### src/rtl/mp_add_seq_pkg.sv
// Shared definitions for the sequential multi-precision adder/subtractor:
// slice width, controller state encoding and slice-index sizing.
package mp_add_pkg;

  localparam int SLICE_W = 16;

  typedef enum logic [1:0] {
    IDLE = 2'd0,
    RUN  = 2'd1,
    DONE = 2'd2
  } state_t;

  // A one-bit counter is kept even for the smallest legal WORDS.
  function automatic int idx_width(input int words);
    return (words <= 2) ? 1 : $clog2(words);
  endfunction

endpackage

### src/rtl/mp_add_seq_cla16.sv
// 16-bit two-level carry-lookahead adder: four 4-bit groups whose
// group carries are resolved by a second lookahead level.
module CLA16 (
  output logic [15:0] S,
  output logic        Co,
  input  logic [15:0] X,
  input  logic [15:0] Y,
  input  logic        Cin
);

  logic [15:0] w_g;
  logic [15:0] w_p;
  logic [3:0]  w_gg;
  logic [3:0]  w_pg;
  logic [3:0]  w_gc;

  assign w_g = X & Y;
  assign w_p = X ^ Y;

  always_comb begin
    w_gg = '0;
    w_pg = '0;
    for (int i = 0; i < 4; i++) begin
      w_gg[i] = w_g[4*i+3]
              | (w_p[4*i+3] & w_g[4*i+2])
              | (w_p[4*i+3] & w_p[4*i+2] & w_g[4*i+1])
              | ((&w_p[4*i+1 +: 3]) & w_g[4*i]);
      w_pg[i] = &w_p[4*i +: 4];
    end
  end

  assign w_gc[0] = Cin;
  assign w_gc[1] = w_gg[0] | (w_pg[0] & Cin);
  assign w_gc[2] = w_gg[1] | (w_pg[1] & w_gg[0]) | (w_pg[1] & w_pg[0] & Cin);
  assign w_gc[3] = w_gg[2] | (w_pg[2] & w_gg[1]) | (w_pg[2] & w_pg[1] & w_gg[0])
                 | (w_pg[2] & w_pg[1] & w_pg[0] & Cin);
  assign Co      = w_gg[3] | (w_pg[3] & w_gg[2]) | (w_pg[3] & w_pg[2] & w_gg[1])
                 | (w_pg[3] & w_pg[2] & w_pg[1] & w_gg[0])
                 | (&w_pg & Cin);

  // Within a group the carry is derived from that group's lookahead carry-in.
  always_comb begin : sum_bits
    logic c;
    c = 1'b0;
    S = '0;
    for (int i = 0; i < 4; i++) begin
      c = w_gc[i];
      for (int j = 0; j < 4; j++) begin
        S[4*i+j] = w_p[4*i+j] ^ c;
        c        = w_g[4*i+j] | (w_p[4*i+j] & c);
      end
    end
  end

endmodule

### src/rtl/mp_add_seq.sv
// Sequential multi-precision adder/subtractor: pushes a WORDS x 16-bit
// operand pair through one shared CLA16, one slice per cycle, LSB first.
module mp_add_seq
  import mp_add_pkg::*;
#(
  parameter int WORDS = 4
) (
  input  logic                   clk,
  input  logic                   rst,
  input  logic                   in_valid,
  output logic                   in_ready,
  input  logic                   op_sub,
  input  logic [SLICE_W*WORDS-1:0] X,
  input  logic [SLICE_W*WORDS-1:0] Y,
  input  logic                   Cin,
  output logic                   out_valid,
  input  logic                   out_ready,
  output logic [SLICE_W*WORDS-1:0] S,
  output logic                   Co,
  output logic                   Ovf
);

  localparam int N  = SLICE_W * WORDS;
  localparam int KW = idx_width(WORDS);
  localparam logic [KW-1:0] LAST_IDX = KW'(WORDS - 1);

  state_t          r_state;
  state_t          w_next_state;
  logic [N-1:0]    r_x;
  logic [N-1:0]    r_y;
  logic [N-1:0]    r_s;
  logic            r_carry;
  logic [KW-1:0]   r_idx;
  logic            r_co;
  logic            r_ovf;

  logic [SLICE_W-1:0] w_xs;
  logic [SLICE_W-1:0] w_ys;
  logic [SLICE_W-1:0] w_sum;
  logic               w_co;
  logic               w_last;

  assign w_xs   = r_x[int'(r_idx)*SLICE_W +: SLICE_W];
  assign w_ys   = r_y[int'(r_idx)*SLICE_W +: SLICE_W];
  assign w_last = (r_idx == LAST_IDX);

  CLA16 u_cla (
    .S   (w_sum),
    .Co  (w_co),
    .X   (w_xs),
    .Y   (w_ys),
    .Cin (r_carry)
  );

  always_comb begin
    w_next_state = r_state;
    in_ready     = 1'b0;
    out_valid    = 1'b0;
    case (r_state)
      IDLE: begin
        in_ready = 1'b1;
        if (in_valid) w_next_state = RUN;
      end
      RUN: begin
        if (w_last) w_next_state = DONE;
      end
      DONE: begin
        out_valid = 1'b1;
        if (out_ready) w_next_state = IDLE;
      end
      default: w_next_state = IDLE;
    endcase
  end

  // Subtraction is folded into the stored operand: Y is inverted at accept
  // and the carry seeded with 1, so RUN never needs to know the op.
  always_ff @(posedge clk) begin
    if (rst) begin
      r_state <= IDLE;
      r_x     <= '0;
      r_y     <= '0;
      r_s     <= '0;
      r_carry <= 1'b0;
      r_idx   <= '0;
      r_co    <= 1'b0;
      r_ovf   <= 1'b0;
    end else begin
      r_state <= w_next_state;
      case (r_state)
        IDLE: begin
          if (in_valid) begin
            r_x     <= X;
            r_y     <= op_sub ? ~Y : Y;
            r_carry <= op_sub ? 1'b1 : Cin;
            r_idx   <= '0;
            r_s     <= '0;
            r_co    <= 1'b0;
            r_ovf   <= 1'b0;
          end
        end
        RUN: begin
          r_s[int'(r_idx)*SLICE_W +: SLICE_W] <= w_sum;
          r_carry <= w_co;
          if (w_last) begin
            r_idx <= '0;
            r_co  <= w_co;
            r_ovf <= (w_xs[SLICE_W-1] ~^ w_ys[SLICE_W-1])
                   & (w_xs[SLICE_W-1] ^ w_sum[SLICE_W-1]);
          end else begin
            r_idx <= r_idx + KW'(1);
          end
        end
        default: ;
      endcase
    end
  end

  assign S   = r_s;
  assign Co  = r_co;
  assign Ovf = r_ovf;

endmodule

### config.mk
export PLATFORM = ihp-sg13g2
export DESIGN_NAME = mp_add_seq
export DESIGN_NICKNAME = d
export VERILOG_FILES = /design/src/rtl/mp_add_seq_pkg.sv /design/src/rtl/mp_add_seq_cla16.sv /design/src/rtl/mp_add_seq.sv
export SDC_FILE = /design/constraint.sdc
export NUM_CORES = 1
export LEC_CHECK = 0
export ABC_CLOCK_PERIOD_IN_PS = 5000
export BUFFER_PORTS_ARGS = -buffer_cell sg13g2_buf_4
export CORE_MARGIN = 20
export CORE_UTILIZATION = 50
export CTS_BUF_LIST = sg13g2_buf_8
export DETAILED_ROUTE_END_ITERATION = 7
export PLACE_DENSITY = 0.74
export SLEW_MARGIN = 10
export SYNTH_ARGS = -nofsm -noshare
export SYNTH_HDL_FRONTEND = slang
export SYNTH_SLANG_ARGS = --single-unit
### constraint.sdc
create_clock -name clk -period 5 [get_ports clk]
set_input_delay 0.25 -clock clk [delete_from_list [all_inputs] [get_ports clk]]
set_output_delay 0.25 -clock clk [all_outputs]
set_load 0.02 [all_outputs]
==> flow_summary.ini, run 1 <==
[logic_synthesis]
yosys_warnings = 1
ys_types = 34
ys_seq_area_share_pct = 50.2
syn_area_um2 = 19400
syn_avg_cell_area_um2 = 16.7
synth_seq_cells = 199
ys.flop_type = dfrbpq_1
syn-instance-count = 1162

[pwr]
p_leak_nw = 966
powerDensity_nw_per_um2 = 157
ir_drop_mv = 7.25

[route]
drc_errors = 0
num_vias = 9283
firstDrtPassIters = 5
drt-vias-per-instance = 5.71
wl_metal3_mm = 21.2
ant_nets = 0
wl_metal2_mm = 22.5
routedWlPerCell_um = 27.6
routed_wirelength_mm = 44.9
drtIter0Drc = 458
wl_metal4_mm = 1.17

[setup_path]
critical_path_cell_count = 11
cpMaxStageDelayCell = nand4_1
critPathKind = flop to flop
worstPathCellList = buf_1 > buf_1 > mux4_1 > or2_1 > inv_1 > o21ai_1 > a21o_1 > a21oi_1 > nand4_1 > a221oi_1 > nor4_2
start_kind = flop
r2r_cells = 11
crit_family = buffers and inverters
critPathCaptureType = flop
path_max_fanout = 8
critPathBufInv = 3
arrival_ns = 3.08
required_ns = 5.19
slowest_delay_ns = 0.42
crit_top_cell = buf_1

[finish]
layout.nets = 1755
final_core_util_pct = 65.6
final_common_cell = buf_4
areaGrowthSynthToFinish_pct = 28.2
n_fill_cell = 1891
diodes = 0
final_layout_size_suffix_gt1_share_pct = 15.6
final_cell_mix = buf_4 (201), dfrbpq_1 (199), tiehi (199), nor2_1 (179), nand2_1 (176)

[grt]
antenna_found_initial = 0
grt_pass1_vias = 9619
grt_pass1_wl_mm = 68.2
grt_overflow = 0
grt_max_degree = 17
grt_usage_pct = 10.6

[placement]
port_buffers = 201
gp_congestion = 0.561
detailed_place_hpwl_mm = 37.1

[sta]
tns_ns = 0
finClkSkew_ns = 0.0134
grt_setup_unrepaired = false
slew_headroom_pct = 82.5
period_share_pct = 57.8
fin_crit_ns = 2.89
tightest_slew_ns = 0.438
final_max_slew_viol_count = 0
drv_fanout = 1
setup_violations = 0
max_freq_mhz = 346
hold_viol_final = 0

[min_path]
holdPathStages = 3
hold_path_class = input pin to flop

[clock_tree]
hold_buffers = 0
cts_buffers = 49
clockRootBuffer = buf_8
clkLatencyLatePin_ns = 0.32
cts_buffer_depth = 3
cts_tree = built
post-cts-setup-buffers = 0
path_clk_slew_ns = 0.03
cts.repair.resized = 0
h-tree-depth = 5
cts_num_sinks = 199

[job]
max-cap-violations = 0

[outcome]
status = finished, violations left
violations = max-fanout violations

[floorplanning]
ioPinCount = 202
start_util_pct = 51.2
taps = 0
die_x_um = 237
coreArea_um2 = 37900
die_h_um = 237
rows = 51
dieArea_um2 = 56200
logic make-up after synthesis:
family / after synthesis / synth area share, %
buffers and inverters: 114 / 4.88
XOR/XNOR: 91 / 6.80
other: 1 / 0.0374
multiplexers: 33 / 6.37
flip-flops: 199 / 50.2
AND/OR/NAND/NOR: 547 / 22.9
AO/OA/AOI/OAI: 177 / 8.87
worst paths after layout:
check / end / slack (ns) / startpoint
worst max-delay path: Ovf$_SDFFE_PP0P_ / 2.11 / r_idx[0]$_SDFFE_PP0P_
worst min-delay path: r_x[52]$_SDFFE_PP0P_ / 0.11 / X[52]
worst max register to register: Ovf$_SDFFE_PP0P_ / 2.11 / r_idx[0]$_SDFFE_PP0P_
worst min register to register: S[46]$_SDFFE_PP0P_ / 0.29 / S[46]$_SDFFE_PP0P_
worst reg2reg max path, stage by stage, from the launching register on:
cell	delay [ns]
dfrbpq_1	0.31
buf_1	0.32
buf_1	0.39
mux4_1	0.39
or2_1	0.16
inv_1	0.04
o21ai_1	0.11
a21o_1	0.16
a21oi_1	0.14
nand4_1	0.42
a221oi_1	0.26
nor4_2	0.08
state kept, by name (all words and copies together) (netlist names):
signal   cells
Co           1
r_y         64
r_idx        2
r_state      2
r_carry      1
S           64
Ovf          1
r_x         64
cells in the mapped netlist, types with 10 or more instances:
| cell type | number | area share [%] |
|---|---|---|
| dfrbpq_1 | 199 | 50 |
| nor2_1 | 179 | 6.7 |
| nand2_1 | 176 | 6.6 |
| a21oi_1 | 111 | 5.2 |
| buf_1 | 87 | 3.3 |
| xor2_1 | 72 | 5.4 |
| nor3_1 | 69 | 3.2 |
| nand3_1 | 62 | 2.9 |
| mux4_1 | 32 | 6.3 |
| o21ai_1 | 27 | 1.3 |
| a22oi_1 | 21 | 1.2 |
| xnor2_1 | 19 | 1.4 |
| nand4_1 | 13 | 0.73 |
| inv_1 | 12 | 0.34 |
| a21o_1 | 10 | 0.65 |
report_power, final:
part           internal (W)  switching [W]  total [W]
Sequential          0.00226      0.0000371    0.00229
Combinational      0.000192       0.000251   0.000444
Clock              0.000722       0.000449    0.00117
Total               0.00317       0.000737    0.00391
metrics by stage:
stage | setup WS [ns] | total power [W] | instance area [µm²] | cells | hold WS [ns]
2_1_floorplan | 3.06 | 0.00258 | 20900 | 1360 | 0.277
3_3_place_gp | 2.27 | 0.00274 | 23700 | 1570 | 0.281
3_5_place_dp | 2.19 | 0.00275 | 23700 | 1570 | 0.284
4_1_cts | 2.17 | 0.00391 | 24900 | 1626 | 0.0905
5_1_grt | 2.02 | 0.00403 | 24900 | 1626 | 0.0812
6_report | 2.11 | 0.00391 | 24900 | 1626 | 0.114
metal layers:
metal | track usage (%) | part of all wire [%]
Metal4 | 0.0391 | 2.6
Metal3 | 17.8 | 47
Metal2 | 25.4 | 50
Metal5 | 0 | 0
layout make-up:
cell class / count / area [µm²] / area share, %
flip-flops and latches: 199 / 9750 / 39.2
clock inverters: 7 / 38.1 / 0.153
clock buffers: 49 / 1160 / 4.64
multi-input cells: 848 / 8720 / 35.0
inverters: 12 / 65.3 / 0.262
tie cells: 199 / 1440 / 5.80
repair buffers: 312 / 3720 / 15.0
(Power assumes the default switching activity.)
==> run 2, diff against run 1 <==
Settings changed: ABC_AREA set to 1, ABC_CLOCK_PERIOD_IN_PS 5000 to 3000.
Clock period 5 ns to 3 ns, I/O delays scaled along.
==> run 2 against run 1 <==
Compared with the run above:
- the run still ends with max-fanout violations unresolved
- worst setup slack got worse by 1.8 ns
- register-to-register slack got worse by 1.8 ns
- fmax increased by 8.6%
- non-clock buffer count increased by 14
- synthesized cell count increased by 1.6%
- final area decreased by 2.7%
- wire length decreased by 4.5%
- first-iteration DRC count increased by 1.5%
- sequential power increased by 69%
- clock skew decreased by 0.0072 ns
- area after synthesis decreased by 4.6%
- total power increased by 67%
- critical path type unchanged
- highest routed layer is now Metal5
==> flow_summary.ini, run 2 <==
[grt]
grt_pass1_vias = 9315
busiest_layer = Metal2
grt_usage_pct = 10.5
antenna_found_initial = 0
grt_use_metal2_pct = 26.7
grt_overflow = 0
use_metal4_pct = 0.193
grt_pass1_wl_mm = 65.1
grt_use_metal3_pct = 16.1
grt_max_degree = 17

[sta]
period_share_pct = 88.8
final_max_slew_viol_count = 0
setup_ws_ns = 0.337
drv_fanout = 1
setup_violations = 0
finClkSkew_ns = 0.00622
max_freq_mhz = 376
grt_setup_unrepaired = false
tightest_slew_ns = 0.473
fin_crit_ns = 2.66
slew_headroom_pct = 81.1
hold_viol_final = 0
tns_ns = 0

[outcome]
status = finished, violations left
violations = max-fanout violations

[job]
max-cap-violations = 0

[logic_synthesis]
syn-instance-count = 1181
synth_seq_cells = 199
yosysTopAreaCell = dfrbpq_1
post_synth_main_area_contributors = dfrbpq_1 (53%), a21oi_1 (11%), o21ai_1 (8.0%)
syn_area_um2 = 18500
ys.flop_type = dfrbpq_1
synth_top_area_share_pct = 52.6
ys_seq_area_share_pct = 52.6
yosys_warnings = 1
synth_common_cells = a21oi_1 (228), dfrbpq_1 (199), o21ai_1 (163), nand2_1 (151), inv_1 (126)
synth_most_common_cell = a21oi_1
ys_types = 29
syn_avg_cell_area_um2 = 15.7

[route]
wl_metal3_mm = 18.4
routed_wirelength_mm = 42.9
ant_nets = 0
num_vias = 9093
firstDrtPassIters = 4
routedWlPerCell_um = 25.6
drt-vias-per-instance = 5.44
drtIter0Drc = 465
drc_errors = 0
wl_metal4_mm = 1.38
wl_metal2_mm = 23.1

[pwr]
p_leak_nw = 896
seqPwrFrac_pct = 59.0
p_sw_w = 0.00125
intPower_w = 0.00529
swShare_pct = 19.1
p_comb_share_pct = 11.2
ir_drop_mv = 6.62
p_clk_share_pct = 29.8
powerDensity_nw_per_um2 = 270

[setup_path]
cpMaxStageDelayCell = dfrbpq_2
r2r_cells = 29
rr_endpoint = S[63]$_SDFFE_PP0P_
r2r_start = r_idx[0]$_SDFFE_PP0P_
arrival_ns = 2.84
required_ns = 3.18
critPathKind = flop to flop
path_max_fanout = 8
slowest_delay_ns = 0.26
critPathCaptureType = flop
worstSetupEndpoint = S[63]$_SDFFE_PP0P_
crit_top_cell = nand2_2
start_kind = flop
critPathLaunch = r_idx[0]$_SDFFE_PP0P_
r2r_setup_slack_ns = 0.34

[clock_tree]
cts_tree = built
clkLatencyLatePin_ns = 0.31
hold_buffers = 0
cts_num_sinks = 199
clockRootBuffer = buf_8
cts_buffer_depth = 3
cts_buffers = 49
path_clk_slew_ns = 0.03
h-tree-depth = 5

[min_path]
hold_path_class = input pin to flop

[finish]
layout.nets = 1801
final_core_util_pct = 66.8
final_cell_mix = a21oi_1 (228), buf_4 (201), tiehi (199), dfrbpq_1 (198), o21ai_1 (163)
diodes = 0
final_layout_size_suffix_gt1_share_pct = 17.2
areaGrowthSynthToFinish_pct = 30.8
final_common_cell = a21oi_1
design_area_um2 = 24200

[floorplanning]
die_h_um = 232
die_x_um = 232
coreArea_um2 = 36300
rows = 50
taps = 0
ioPinCount = 202
start_util_pct = 51.0
dieArea_um2 = 54000

[placement]
placement.cell_area_um2 = 23000
gp_congestion = 0.559
dp_slack_ns = 0.291
port_buffers = 201
detailed_place_hpwl_mm = 35.4
[run 2: worst min path at each step]
| stage | from | to | slack [ns] | depth (start not counted) |
|---|---|---|---|---|
| 3_5_place_dp | r_y[23]$_SDFFE_PP0P_ | r_y[23]$_SDFFE_PP0P_ | 0.28 | 2 |
| 2_1_floorplan | r_x[17]$_SDFFE_PP0P_ | r_x[17]$_SDFFE_PP0P_ | 0.27 | 2 |
| 6_report | rst | S[7]$_SDFFE_PP0P_ | 0.01 | 2 |
| 3_3_place_gp | r_y[22]$_SDFFE_PP0P_ | r_y[22]$_SDFFE_PP0P_ | 0.28 | 2 |
| 5_1_grt | rst | S[54]$_SDFFE_PP0P_ | 0.0005 | 2 |
| 4_1_cts | rst | S[46]$_SDFFE_PP0P_ | 0.002 | 2 |
[run 2: cell families after synthesis]
| group | after synthesis | synth area share [%] |
|---|---|---|
| buffers and inverters | 217 | 8.08 |
| AND/OR/NAND/NOR | 252 | 11.1 |
| AO/OA/AOI/OAI | 425 | 21.3 |
| other | 1 | 0.0392 |
| XOR/XNOR | 87 | 6.82 |
| flip-flops | 199 | 52.6 |
[run 2: critical path, delay by kind of cell (launching register included)]
kind / cells / cell delay [ns]
xor gates and xnor gates: 1 / 0.15
buffers and inverters: 3 / 0.35
and+or+nand+nor: 22 / 1.57
DFF: 1 / 0.26
AOI/OAI and AO/OA: 3 / 0.22
[run 2: what timing repair did]
item / in CTS / in global routing
gates resized for setup: 0 / 1
endpoints found under the setup margin: 0 / 12
setup buffers: 0 / 0
[run 2: stage by stage]
stage / power (W) / std cells / hold WS (ns)
6_report: 0.00654 / 1672 / 0.0128
5_1_grt: 0.00675 / 1672 / 0.000515
4_1_cts: 0.00655 / 1672 / 0.00194
3_5_place_dp: 0.00462 / 1616 / 0.280
3_3_place_gp: 0.00460 / 1616 / 0.276
2_1_floorplan: 0.00431 / 1379 / 0.266
[run 2: power groups by stage]
stage                     logic (W)  registers [W]  clock network, W
after detailed placement   0.000728        0.00389                 0
after CTS                  0.000731        0.00386           0.00197
after global routing       0.000815        0.00387           0.00207
final                      0.000733        0.00386           0.00195
after floorplan            0.000436        0.00387                 0
after global placement     0.000712        0.00388                 0
[run 2: area by class of cell]
type	instances	area, µm²
multi-input cells	764	7270
inverters	128	738
flip-flops and latches	199	9750
clock buffers	49	1160
clock inverters	7	38.1
repair buffers	326	3830
fillers	1864	12100
tie cells	199	1440
[run 2: routing by layer]
layer / vias up / share of wire, %
Metal5: - / 0.12
Metal1: 4826 / -
Metal4: 3 / 3.2
Metal3: 215 / 43
Metal2: 4049 / 54
==> run 3, diff against run 2 <==
Settings changed: CORE_UTILIZATION 50 to 40, PLACE_DENSITY 0.74 to not set.
==> run 3 against run 2 <==
Compared with the run above:
- the run still ends with max-fanout violations unresolved
- register-to-register slack got worse by 0.02 ns
- first-iteration DRC count fell by 18%
- clock-buffer cell count did not move
- combinational power rose by 0.8%
- worst setup slack got worse by 0.017 ns
- wire length rose by 3.2%
- hold slack improved by 0.031 ns
- sequential share of layout area fell by 0.066 points
- sequential cell count did not move
- clock skew rose by 0.0056 ns
- critical path type unchanged
- largest power group unchanged
- highest routed layer is now Metal4
==> flow_summary.ini, run 3 (synthesized netlist as in run 2, its figures left out) <==
[finish]
final_common_cell = a21oi_1
layout.nets = 1804
diodes = 0
final_cell_mix = a21oi_1 (228), buf_4 (201), tiehi (199), dfrbpq_1 (198), o21ai_1 (163)
design_area_um2 = 24300
final_layout_size_suffix_gt1_share_pct = 17.2
areaGrowthSynthToFinish_pct = 31.0

[grt]
grt_usage_pct = 9.01
grt_max_degree = 17
grt_pass1_wl_mm = 67.3
antenna_found_initial = 0
grt_overflow = 0
grt_pass1_vias = 9477

[pwr]
p_leak_nw = 1450
ir_drop_mv = 5.67
powerDensity_nw_per_um2 = 270

[setup_path]
start_kind = flop
cpMaxStageDelayCell = dfrbpq_2
path_max_fanout = 8
slowest_delay_ns = 0.25
critPathCaptureType = flop
required_ns = 3.19
arrival_ns = 2.87
critPathKind = flop to flop
critPathBufInv = 2
crit_top_cell = nand2_2
crit_family = simple AND/OR/NAND/NOR gates

[route]
drc_errors = 0
drtIter0Drc = 382
routedWlPerCell_um = 26.4
firstDrtPassIters = 4
num_vias = 8939
drt-vias-per-instance = 5.34
wl_metal4_um = 731
ant_nets = 0
routed_wirelength_mm = 44.2
wl_metal3_mm = 20.1
wl_metal2_mm = 23.4

[floorplanning]
die_x_um = 255
taps = 0
start_util_pct = 40.8
ioPinCount = 202
rows = 56
coreArea_um2 = 45400
dieArea_um2 = 65100
die_h_um = 255

[clock_tree]
path_clk_slew_ns = 0.03
cts_num_sinks = 199
clkLatencyLatePin_ns = 0.31
post-cts-setup-buffers = 0
cts_tree = built
cts_buffers = 49
cts_buffer_depth = 3
clockRootBuffer = buf_8
h-tree-depth = 5

[placement]
detailed_place_hpwl_mm = 36.3
gp_congestion = 0.554
port_buffers = 201
placement.cell_area_um2 = 23000

[outcome]
violations = max-fanout violations
status = finished, violations left

[sta]
fin_crit_ns = 2.68
tightest_slew_ns = 0.425
grt_setup_unrepaired = false
tns_ns = 0
final_max_slew_viol_count = 0
drv_fanout = 1
slew_headroom_pct = 83.0
finClkSkew_ns = 0.0119
period_share_pct = 89.3
setup_violations = 0
max_freq_mhz = 373
hold_viol_final = 0

[min_path]
hold_path_class = input pin to flop

[job]
max-cap-violations = 0
run 3: cell count changes in the layout (fill, tap and decap cells not counted), sizes merged:
cell,before,now
dlygate4sd3,0,2
buf,375,376
run 3: final cells by class:
type,count,area (µm²)
clock buffer,49,1160
clock inverter,7,38.1
fill,2643,21200
inverter,128,738
multi-input combinational,764,7270
sequential,199,9750
tie,199,1440
timing repair buffer,329,3870
run 3: path summary, 6_finish.rpt:
| path | from | cells after the start | to | slack [ns] |
|---|---|---|---|---|
| worst max-delay path | r_idx[0]$_SDFFE_PP0P_ | 31 | S[15]$_SDFFE_PP0P_ | 0.32 |
| worst max register to register | r_idx[0]$_SDFFE_PP0P_ | 31 | S[15]$_SDFFE_PP0P_ | 0.32 |
| worst min register to register | r_x[1]$_SDFFE_PP0P_ | 2 | r_x[1]$_SDFFE_PP0P_ | 0.29 |
| worst min-delay path | X[23] | 3 | r_x[23]$_SDFFE_PP0P_ | 0.04 |
run 3: routing by layer:
layer / share of wire (%) / global-route usage (%) / vias to the layer above
Metal5: 0 / 0 / -
Metal4: 1.7 / 0.0868 / 0
Metal3: 45 / 14.6 / 93
Metal2: 53 / 22.1 / 4017
Metal1: - / - / 4829
run 3: timing repair:
action / CTS / global route
resized for setup: 0 / 2
endpoints found under the setup margin: 0 / 12
hold endpoints to repair: 2 / 1
hold buffers: 1 / 1
run 3: per-stage QoR:
stage / hold WS, ns / worst slack, ns / power (W) / util [%] / cells
global route: 0.00349 / 0.0600 / 0.00678 / 53.4 / 1675
CTS: 0.0177 / 0.200 / 0.00658 / 53.4 / 1674
detailed placement: 0.280 / 0.212 / 0.00462 / 50.7 / 1617
finish: 0.0439 / 0.320 / 0.00656 / 53.4 / 1675
floorplan: 0.266 / 0.772 / 0.00431 / - / 1379
global placement: 0.276 / 0.293 / 0.00460 / 50.7 / 1617
run 3: power breakdown:
group          internal (W)  switching (W)  total (W)
Combinational      0.000290       0.000449   0.000739
Sequential          0.00379      0.0000580    0.00385
Clock               0.00120       0.000762    0.00197
run 3: tightest hold or removal path: cells and delay by family:
kind	cells	cell delay, ns
AO/OA/AOI/OAI	2	0.11
buffers and inverters	1	0.06
